[src/rtl/control_unit.sv]
// Instruction sequencer: accepts one 12-bit instruction over valid/ready and drives the datapath strobes.
// Optional feature macro: CU_INSTR_COUNT_EN builds the retired-instruction counter; otherwise retired_count is 0.
`timescale 1ns/1ps

module control_unit (
  input  logic        clock,
  input  logic        reset,
  input  logic        instr_valid,
  input  logic [11:0] instr,
  output logic        instr_ready,
  output logic        gp_reg_read,
  output logic        gp_reg_write,
  output logic        grab_ula,
  output logic        store_data_bus,
  output logic [3:0]  ula_operation,
  output logic        imm_drive,
  output logic [7:0]  imm_data,
  output logic        done,
  output logic        illegal,
  output logic [15:0] retired_count
);

  // Handshake: an instruction transfers on a rising edge where instr_valid and
  // instr_ready are both 1; instr is sampled only on that edge.
  localparam logic [2:0] ST_IDLE  = 3'd0;
  localparam logic [2:0] ST_LOAD  = 3'd1;
  localparam logic [2:0] ST_OUT   = 3'd2;
  localparam logic [2:0] ST_EXEC  = 3'd3;
  localparam logic [2:0] ST_LATCH = 3'd4;
  localparam logic [2:0] ST_WB    = 3'd5;

  localparam logic [3:0] OP_NOP = 4'h0;
  localparam logic [3:0] OP_LDI = 4'h1;
  localparam logic [3:0] OP_OUT = 4'h2;

  logic [2:0]  state_q, state_d;
  logic [11:0] instr_q, instr_d;
  logic        done_q, done_d;
  logic        illegal_q, illegal_d;

  logic        accept;
  logic [3:0]  in_op;
  logic        in_is_alu;
  logic        in_is_illegal;
  logic        in_is_nop;

  always_comb begin
    accept        = instr_valid && (state_q == ST_IDLE);
    in_op         = instr[11:8];
    in_is_alu     = in_op[3];
    in_is_nop     = (in_op == OP_NOP);
    in_is_illegal = !in_op[3] && (in_op >= 4'h3);
  end

  // Next-state logic; NOP and illegal opcodes retire without leaving IDLE.
  always_comb begin
    state_d   = state_q;
    instr_d   = instr_q;
    done_d    = 1'b0;
    illegal_d = illegal_q;
    case (state_q)
      ST_IDLE: begin
        if (accept) begin
          instr_d = instr;
          if (in_op == OP_LDI) begin
            state_d = ST_LOAD;
          end else if (in_op == OP_OUT) begin
            state_d = ST_OUT;
          end else if (in_is_alu) begin
            state_d = ST_EXEC;
          end else begin
            done_d = 1'b1;
          end
          if (in_is_illegal) begin
            illegal_d = 1'b1;
          end
        end
      end
      ST_LOAD: begin
        state_d = ST_IDLE;
        done_d  = 1'b1;
      end
      ST_OUT: begin
        state_d = ST_IDLE;
        done_d  = 1'b1;
      end
      ST_EXEC: begin
        state_d = ST_LATCH;
      end
      ST_LATCH: begin
        state_d = ST_WB;
      end
      ST_WB: begin
        state_d = ST_IDLE;
        done_d  = 1'b1;
      end
      default: begin
        state_d = ST_IDLE;
      end
    endcase
  end

  always_ff @(posedge clock or negedge reset) begin
    if (!reset) begin
      state_q   <= ST_IDLE;
      instr_q   <= 12'h000;
      done_q    <= 1'b0;
      illegal_q <= 1'b0;
    end else begin
      state_q   <= state_d;
      instr_q   <= instr_d;
      done_q    <= done_d;
      illegal_q <= illegal_d;
    end
  end

  // Moore outputs: decoded from state_q and instr_q only, so reset clears them at once.
  always_comb begin
    instr_ready    = 1'b0;
    gp_reg_read    = 1'b0;
    gp_reg_write   = 1'b0;
    grab_ula       = 1'b0;
    store_data_bus = 1'b0;
    imm_drive      = 1'b0;
    ula_operation  = 4'h0;
    case (state_q)
      ST_IDLE: begin
        instr_ready = 1'b1;
      end
      ST_LOAD: begin
        imm_drive    = 1'b1;
        gp_reg_write = 1'b1;
      end
      ST_OUT: begin
        store_data_bus = 1'b1;
      end
      ST_EXEC: begin
        gp_reg_read = 1'b1;
        imm_drive   = 1'b1;
        if (instr_q[11]) begin
          ula_operation = {1'b0, instr_q[10:8]};
        end
      end
      ST_LATCH: begin
        grab_ula = 1'b1;
        if (instr_q[11]) begin
          ula_operation = {1'b0, instr_q[10:8]};
        end
      end
      ST_WB: begin
        store_data_bus = 1'b1;
        gp_reg_write   = 1'b1;
      end
      default: begin
        instr_ready = 1'b0;
      end
    endcase
  end

  assign imm_data = instr_q[7:0];
  assign done     = done_q;
  assign illegal  = illegal_q;

`ifdef CU_INSTR_COUNT_EN
  logic [15:0] retired_count_q, retired_count_d;

  // Counts alongside done_q so the new total is visible in the done cycle.
  always_comb begin
    retired_count_d = retired_count_q;
    if (done_d) begin
      retired_count_d = retired_count_q + 16'd1;
    end
  end

  always_ff @(posedge clock or negedge reset) begin
    if (!reset) begin
      retired_count_q <= 16'h0000;
    end else begin
      retired_count_q <= retired_count_d;
    end
  end

  assign retired_count = retired_count_q;
`else
  assign retired_count = 16'h0000;
`endif

  // The shared data bus must never see two drivers.
  a_bus_exclusive: assert property (@(posedge clock) disable iff (!reset)
    !(imm_drive && store_data_bus));

  a_nop_stays_idle: assert property (@(posedge clock) disable iff (!reset)
    (accept && (in_is_nop || in_is_illegal)) |=> (state_q == ST_IDLE) && done_q);

endmodule

[config.mk]
export PLATFORM = asap7
export DESIGN_NAME = control_unit
export DESIGN_NICKNAME = d
export VERILOG_FILES = /design/src/rtl/control_unit.sv
export SDC_FILE = /design/constraint.sdc
export NUM_CORES = 1
export LEC_CHECK = 0
export BUFFER_PORTS_ARGS = -buffer_cell BUFx2_ASAP7_75t_R
export CAP_MARGIN = 20
export CORE_MARGIN = 1
export CORE_UTILIZATION = 25
export CORNER = BC
export DETAILED_ROUTE_END_ITERATION = 7
export PLACE_DENSITY = 0.51
export SYNTH_ARGS = -nofsm -noshare
export SYNTH_HDL_FRONTEND = slang
export SYNTH_SLANG_ARGS = --single-unit
[constraint.sdc]
# times in ps, capacitances in fF
create_clock -name clock -period 460 [get_ports clock]
set_clock_uncertainty 5 [all_clocks]
set_input_delay 92 -clock clock [delete_from_list [all_inputs] [get_ports clock]]
set_output_delay 92 -clock clock [all_outputs]
set_load 0.5 [all_outputs]
# Word-level counts from Yosys, hierarchy flattened
# Index checks and enable logic that the tools add are counted.
dict set report word_totals {
  word_cells 44
  output_inout_bits 36
  in_bits 15
  reg_bits 17
}
dict set report classes {
  n_mux 18
  n_eq_ne 9
  n_lt_le_gt_ge 1
  n_reduce_logical 12
}
# cell n
set op_table {}
lappend op_table {{3-bit two-way mux} 6}
lappend op_table {{1-bit two-way mux} 10}
lappend op_table {{3-bit one-hot mux with 3 select lines} 1}
lappend op_table {{2-bit OR reduction} 4}
lappend op_table {{3-bit by 2-bit equality test with 1-bit output, second input constant} 2}
lappend op_table {{3-bit equality test, second input constant} 2}
lappend op_table {{4-bit by 1-bit equality test with 1-bit output, second input constant} 1}
lappend op_table {{4-bit by 2-bit equality test with 1-bit output, second input constant} 1}
lappend op_table {{4-bit by 2-bit greater-or-equal comparator with 1-bit output, second input constant} 1}
lappend op_table {{4-bit by 2-bit != test with 1-bit output, second input constant} 1}
lappend op_table {{2-bit AND reduction} 2}
lappend op_table {{3-bit by 1-bit equality test with 1-bit output, second input constant} 1}
lappend op_table {{3-bit zero test} 1}
lappend op_table {{3-bit AND reduction} 1}
lappend op_table {{3-bit OR reduction} 1}
lappend op_table {{1-bit logical AND} 2}
lappend op_table {{2-bit != test, second input constant} 1}
lappend op_table {{1-bit one-hot mux with 2 select lines} 1}
lappend op_table {{1-bit zero test} 1}

# Logic depth before layout (Yosys ltp)
# Gate-level depths: netlist of the first run.
dict set report depth {
  word_depth 5
  mapped_depth 5
}

# Worst setup path before layout of the first run
# OpenSTA, ideal clock, no wires.
dict set report synth_timing {
  path_type {reg-to-output}
  from {reg state_q[2]}
  to {out ula_operation[0]}
  arrival_ps 117.8
  slack_ps 245.2
  path_buffers 1
  stages_incl_launch_ff 5
  t_required_ps 363.0
  path_cell_list {DFFASRHQNx1 > INVx1 > AND3x1 > BUFx2 > OA211x2}
}
dict set report synth_via {
  elab_chain_len 3
  elab_cells_between_ends 4
  cone_classes {eq/ne (2); mux (1); reduce/logical (1)}
}
# element line
set synth_lines {}
lappend synth_lines {{start, declared} 36} ;# logic [2:0] state_q, state_d;
lappend synth_lines {{start signal, assigned} 110} ;# state_q <= state_d;
lappend synth_lines {{3-bit equality test / 3-bit by 2-bit equality test with 1-bit output (equally long branches)} 126} ;# case (state_q)
lappend synth_lines {{2-bit OR reduction (no source line) (*)} n/a}
lappend synth_lines {{3-bit two-way mux (*)} n/a}
lappend synth_lines {{end, declared} 15} ;# output logic [3:0] ula_operation,
# Mark *: on every way between the ends. The rest lies on a longest branch, timed or not.

# Worst setup path in the final report of the first run
# Ends and elaborated chain as after synthesis.

==> results of run 1 <==
## stage by stage
stage / util / power (mW) / instance area, µm²
global route: 0.322 / 0.276 / 17.8
floorplan: - / 0.215 / 15.8
detailed placement: 0.314 / 0.226 / 17.3
finish: 0.322 / 0.264 / 17.8
global placement: 0.314 / 0.224 / 17.3
CTS: 0.322 / 0.267 / 17.8
## placed cells by master (no fill, tap or decap), drive strengths merged
| cell type | instances |
|---|---|
| OA211 | 5 |
| NOR2 | 12 |
| AND2 | 2 |
| DFFASRHQN | 17 |
| XNOR2 | 1 |
| OR2 | 2 |
| AND4 | 2 |
| TIEHI | 17 |
| OR3 | 1 |
| AND3 | 6 |
| INV | 21 |
| AO21 | 15 |
| OA21 | 1 |
| BUF | 37 |
| TIELO | 17 |
## Yosys cell counts
cell type | n | area [µm²]
AND2x2 | 2 | 0.175
AND3x1 | 6 | 0.525
AND4x1 | 2 | 0.204
AO21x1 | 8 | 0.700
AO21x2 | 7 | 0.714
BUFx12f | 1 | 0.262
BUFx2 | 27 | 1.97
BUFx3 | 1 | 0.0875
BUFx6f | 1 | 0.146
DFFASRHQNx1 | 17 | 6.44
INVx1 | 21 | 0.919
NOR2x1 | 12 | 1.05
OA211x2 | 5 | 0.583
OA21x2 | 1 | 0.102
OR2x2 | 2 | 0.175
OR3x1 | 1 | 0.0875
TIEHIx1 | 1 | 0.0437
TIELOx1 | 1 | 0.0437
XNOR2x2 | 1 | 0.160
## cells by family (layout without fill, tap and decap cells)
group / count (synthesis) / in the layout / share of synthesized area
buffers and inverters: 51 / 58 / 0.235
and+or+nand+nor: 25 / 25 / 0.154
AOI/OAI and AO/OA: 21 / 21 / 0.146
DFF: 17 / 17 / 0.448
other: 2 / 34 / 0.00608
xor gates and xnor gates: 1 / 1 / 0.0111
## where the power goes
group | internal, mW | leakage, nW | switching [mW]
clock | 0.0235 | 0.359 | 0.0181
combinational | 0.0661 | 5.24 | 0.0488
sequential | 0.0878 | 1.94 | 0.0201
## state kept, by name (all words and copies together) (netlist names)
register / cells
state_q: 3
instr_q: 12
illegal: 1
done: 1
## critical path, cell delays in order (launching register included)
cell and delay, ps:
DFFASRHQNx1 58, INVx1 18, AND3x1 29, OA211x2 23, BUFx2 13
## final cells by class
type                    instances  share of cell area
flip-flops and latches         17               0.363
repair buffers                 33               0.135
well taps                      54              0.0887
multi-input cells              47               0.252
clock buffers                   4              0.0255
tie cells                      34              0.0837
inverters                      21              0.0517
## final timing paths
kind | endpoint | depth (start not counted)
hold / removal | illegal$_DFFE_PN0P_ | 2
max in group asynchronous | instr_q[1]$_DFFE_PN0P_ | 1
setup / recovery | ula_operation[0] | 4
min in group asynchronous | instr_q[5]$_DFFE_PN0P_ | 1
hold reg to reg | illegal$_DFFE_PN0P_ | 2
setup reg to reg | done$_DFF_PN0_ | 3
## layer usage
| layer | routed length (µm) | global-route usage | part of all wire |
|---|---|---|---|
| M7 | 0 | 0 | 0 |
| M6 | 0 | 0 | 0 |
| M5 | 30 | 0.0281 | 0.11 |
| M4 | 34 | 0.0192 | 0.12 |
| M3 | 116 | 0.0670 | 0.42 |
| M2 | 96 | 0.0742 | 0.35 |
==> results.py, run 1 <==
metrics = {
    "status": {
        "status": "finished clean",
    },
    "timing": {
        "max-slew-margin-rel": 0.483,
        "slew_viol_final": 0,
        "fin_setup_tns_ps": 0,
        "tightest_slew_ps": 165,
        "finalHoldViolCount": 0,
        "rsz0062_at_grt": "no",
        "worst_slack_ps": 189,
        "whs_ps": 44.2,
        "min_period_over_period": 0.589,
        "min_period_ps": 271,
        "fmax_ghz": 3.69,
        "setup_viol": 0,
    },
    "clock_tree": {
        "htreeDepth": 1,
        "cts_buffer_depth": 2,
        "cts_resized": 0,
        "cts_setup_buffers": 0,
        "clk_pin_slew_ps": 22,
        "cts.sinks": 17,
        "cts_tree": "built",
        "insertion_delay_ps": 33,
        "clockRootBuffer": "BUFx2",
        "cts_buffers": 3,
        "ctsHoldBuffers": 0,
    },
    "routing": {
        "drt_iter0_markers": 11,
        "drtPass1Iterations": 2,
        "routed_wl_um": 277,
        "vias": 980,
        "viasPerCell": 4.67,
        "final_antenna_net_count": 0,
        "drc_errors": 0,
        "wire_per_inst_um": 1.32,
    },
    "logic_synthesis": {
        "yosysWarnings": 1,
        "syn_area_per_cell_um2": 0.123,
        "synth_cell_types": 19,
        "ys_ff_latch": 17,
        "syn_inst": 117,
        "synth_area_um2": 14.4,
        "ys_seq_area_frac": 0.448,
    },
    "critical_path": {
        "crit_start": "state_q[2]$_DFFE_PN0P_",
        "crit_required_ps": 363,
        "critPathCaptureType": "output port",
        "ff2ff_setup_slack_ps": 242,
        "timing.critical_path.arrival_ps": 174,
        "r2r_start": "state_q[2]$_DFFE_PN0P_",
        "path_class": "flip-flop to output port",
        "cp-start-kind": "flip-flop",
        "worstPathMaxFanout": 6,
    },
    "pwr": {
        "peakVddDrop_mv": 1.54,
        "leakagePower_nw": 7.54,
        "powerDensity_mw_per_mm2": 14900,
    },
    "finish": {
        "drive_gt1_frac": 0.353,
        "filler_cell_count": 298,
        "diodes": 0,
        "multi_input_area_um2": 4.48,
        "nets": 172,
        "fin_cells": 210,
        "area_growth_pct": 23.4,
        "seqCellArea_um2": 6.44,
    },
    "placement": {
        "hpwl_um": 222,
        "globalplace.congestion": 0.483,
        "io_buffers": 33,
        "place_ws_ps": 192,
        "dpl.cell_count": 206,
    },
    "floorplan": {
        "core_um2": 55.1,
        "die-area_um2": 91.9,
        "die_w_um": 9.59,
        "floorplan.initialDensity": 0.261,
        "rows": 27,
        "die_y_um": 9.59,
        "io_pins": 51,
    },
    "global_route": {
        "grt_util_all_layers": 0.0378,
        "gr-total-overflow": 0,
        "grt_max_degree": 28,
        "grt_first_pass_wirelength_um": 426,
        "first_global_vias": 1005,
    },
    "hold_path": {
        "hp-start": "illegal$_DFFE_PN0P_",
        "hold_class": "flip-flop to flip-flop",
    },
    "job": {
        "drv_cap": 0,
    },
}
Power figures use the tool's default switching activity.
==> run 2: changes to the inputs <==
--- a/config.mk
+++ b/config.mk
@@ -11,7 +11,7 @@
 export CORE_UTILIZATION = 25
 export CORNER = BC
 export DETAILED_ROUTE_END_ITERATION = 7
-export PLACE_DENSITY = 0.51
+export PLACE_DENSITY = 0.52
 export SYNTH_ARGS = -nofsm -noshare
 export SYNTH_HDL_FRONTEND = slang
 export SYNTH_SLANG_ARGS = --single-unit
==> constraint.sdc (replaced) <==
# times in ps, capacitances in fF
create_clock -name clock -period 220 [get_ports clock]
set_clock_uncertainty 5 [all_clocks]
set_input_delay 44 -clock clock [delete_from_list [all_inputs] [get_ports clock]]
set_output_delay 44 -clock clock [all_outputs]
set_load 0.5 [all_outputs]
==> run 2 against run 1 <==
Net effect: critical path depth unchanged; die area unchanged; count of clock-buffer cells in the layout did not move; sequential power rose by 100%; non-clock buffer count is 4 higher; register-to-register slack lost 210 ps; first-iteration DRC count unchanged; flip-flop and latch count unchanged; largest cell class unchanged; highest routed layer unchanged.
==> results.py, run 2 (synthesis gave the netlist of run 1 again) <==
metrics = {
    "routing": {
        "routed_wl_um": 261,
        "viasPerCell": 4.38,
        "drtPass1Iterations": 2,
        "final_antenna_net_count": 0,
        "drc_errors": 0,
        "vias": 937,
        "wire_per_inst_um": 1.22,
        "drt_iter0_markers": 11,
    },
    "hold_path": {
        "hold_class": "primary input to async pin",
    },
    "clock_tree": {
        "ctsHoldBuffers": 0,
        "insertion_delay_ps": 32,
        "clockRootBuffer": "BUFx2",
        "htreeDepth": 1,
        "cts.sinks": 17,
        "clk_pin_slew_ps": 21,
        "cts_buffer_depth": 2,
        "cts_tree": "built",
        "cts_buffers": 3,
    },
    "placement": {
        "globalplace.congestion": 0.484,
        "hpwl_um": 212,
        "io_buffers": 33,
        "dpl.cell_count": 207,
    },
    "pwr": {
        "peakVddDrop_mv": 3.43,
        "leakagePower_nw": 7.85,
        "powerDensity_mw_per_mm2": 29900,
        "finalPower_uw": 539,
    },
    "critical_path": {
        "worstPathCellList": "INVx1 -> AND3x2 -> OA211x2 -> BUFx2",
        "timing.critical_path.arrival_ps": 163,
        "crit_required_ps": 171,
        "slowest_delay_ps": 54,
        "rr_worst_depth": 4,
        "r2r_start": "state_q[2]$_DFFE_PN0P_",
        "worstPathMaxFanout": 5,
        "critPathBufInv": 2,
        "critPathSlowestCell": "DFFASRHQNx1",
        "ff2ff_setup_slack_ps": 33,
        "cp-start-kind": "flip-flop",
        "rr_endpoint": "instr_q[10]$_DFFE_PN0P_",
        "crit_family": "flip-flops",
        "path_class": "flip-flop to output port",
        "critPathCaptureType": "output port",
    },
    "status": {
        "status": "finished clean",
    },
    "global_route": {
        "grt_util_all_layers": 0.0366,
        "grt_first_pass_wirelength_um": 417,
        "gr-total-overflow": 0,
        "first_global_vias": 951,
        "grt_max_degree": 19,
    },
    "finish": {
        "largest_reg_flops": 12,
        "final_cell_mix": "37 x BUFx2, 21 x INVx1, 17 x TIELOx1, 17 x DFFASRHQNx1, 17 x TIEHIx1",
        "drive_gt1_frac": 0.375,
        "diodes": 0,
        "final_common_cell": "BUFx2",
        "fin_cells": 214,
        "nets": 176,
        "area_growth_pct": 25.2,
        "filler_cell_count": 308,
        "regMostFlops": "instr_q",
        "top_regs": "instr_q x12, state_q x3",
    },
    "timing": {
        "min_period_ps": 212,
        "finalHoldViolCount": 0,
        "min_period_over_period": 0.964,
        "max-slew-margin-rel": 0.810,
        "fin_setup_tns_ps": 0,
        "setup_viol": 0,
        "tightest_slew_ps": 60.9,
        "rsz0062_at_grt": "no",
        "fmax_ghz": 4.71,
        "slew_viol_final": 0,
    },
    "floorplan": {
        "core_um2": 55.1,
        "die_w_um": 9.59,
        "floorplan.initialDensity": 0.261,
        "die_y_um": 9.59,
        "die-area_um2": 91.9,
        "io_pins": 51,
        "rows": 27,
    },
    "job": {
        "drv_cap": 0,
    },
}
-- run 2: changes by cell type in the layout (fill, tap and decap cells not counted) --
cell	before	now
AND3x1	6	5
AND3x2	0	1
BUFx12	1	0
BUFx2	36	37
BUFx3	0	3
BUFx6f	0	1
-- run 2: stage by stage --
| step | utilization | instance area [µm²] | worst slack, ps | hold slack, ps |
|---|---|---|---|---|
| floorplan | - | 15.8 | 53.2 | 22.1 |
| global placement | 0.317 | 17.5 | 42.3 | 44.2 |
| detailed placement | 0.317 | 17.5 | 40.7 | 44.0 |
| CTS | 0.322 | 17.7 | 1.02 | 9.43 |
| global route | 0.327 | 18.0 | 0.585 | 7.85 |
| finish | 0.327 | 18.0 | 7.82 | 9.02 |
-- run 2: how the worst max path moves through the flow --
stage | from | slack (ps) | to | cells past startpoint
global placement | state_q[2]$_DFFE_PN0P_ | 42 | ula_operation[2] | 4
global route | state_q[2]$_DFFE_PN0P_ | 0.6 | ula_operation[2] | 4
finish | state_q[2]$_DFFE_PN0P_ | 8 | ula_operation[0] | 4
floorplan | state_q[2]$_DFFE_PN0P_ | 53 | ula_operation[0] | 4
CTS | state_q[2]$_DFFE_PN0P_ | 1 | ula_operation[0] | 4
detailed placement | state_q[2]$_DFFE_PN0P_ | 41 | ula_operation[0] | 4
-- run 2: what timing repair did --
action,4_1_cts,5_1_grt
resized for setup,0,1
endpoints found under the setup margin,0,3
setup buffers,0,3
-- run 2: cell type report --
cell class	instances	area (µm²)	share of cell area
flip-flops and latches	17	6.44	0.358
multi-input cells	47	4.49	0.249
repair buffers	37	2.81	0.156
well taps	54	1.57	0.0874
tie cells	34	1.49	0.0825
inverters	21	0.919	0.0510
clock buffers	4	0.292	0.0162
-- run 2: power by group --
part	total, mW	switching, mW	internal [mW]
clock	0.0599	0.0355	0.0243
combinational	0.259	0.110	0.149
sequential	0.221	0.0371	0.184
total	0.539	0.182	0.357
-- run 2: metal layers --
| layer | vias up | track usage | wire (µm) |
|---|---|---|---|
| M7 | - | 0 | 0 |
| M4 | 29 | 0.0173 | 28 |
| M3 | 55 | 0.0635 | 108 |
| M6 | 0 | 0 | 0 |
| M5 | 0 | 0.0314 | 28 |
| M2 | 467 | 0.0705 | 96 |
| M1 | 386 | - | - |
-- run 2: worst register-to-register path: stages, from the launching register on --
cell,delay [ps]
DFFASRHQNx1,53
BUFx3,19
AND4x1,44
BUFx6f,28
AO21x2,26
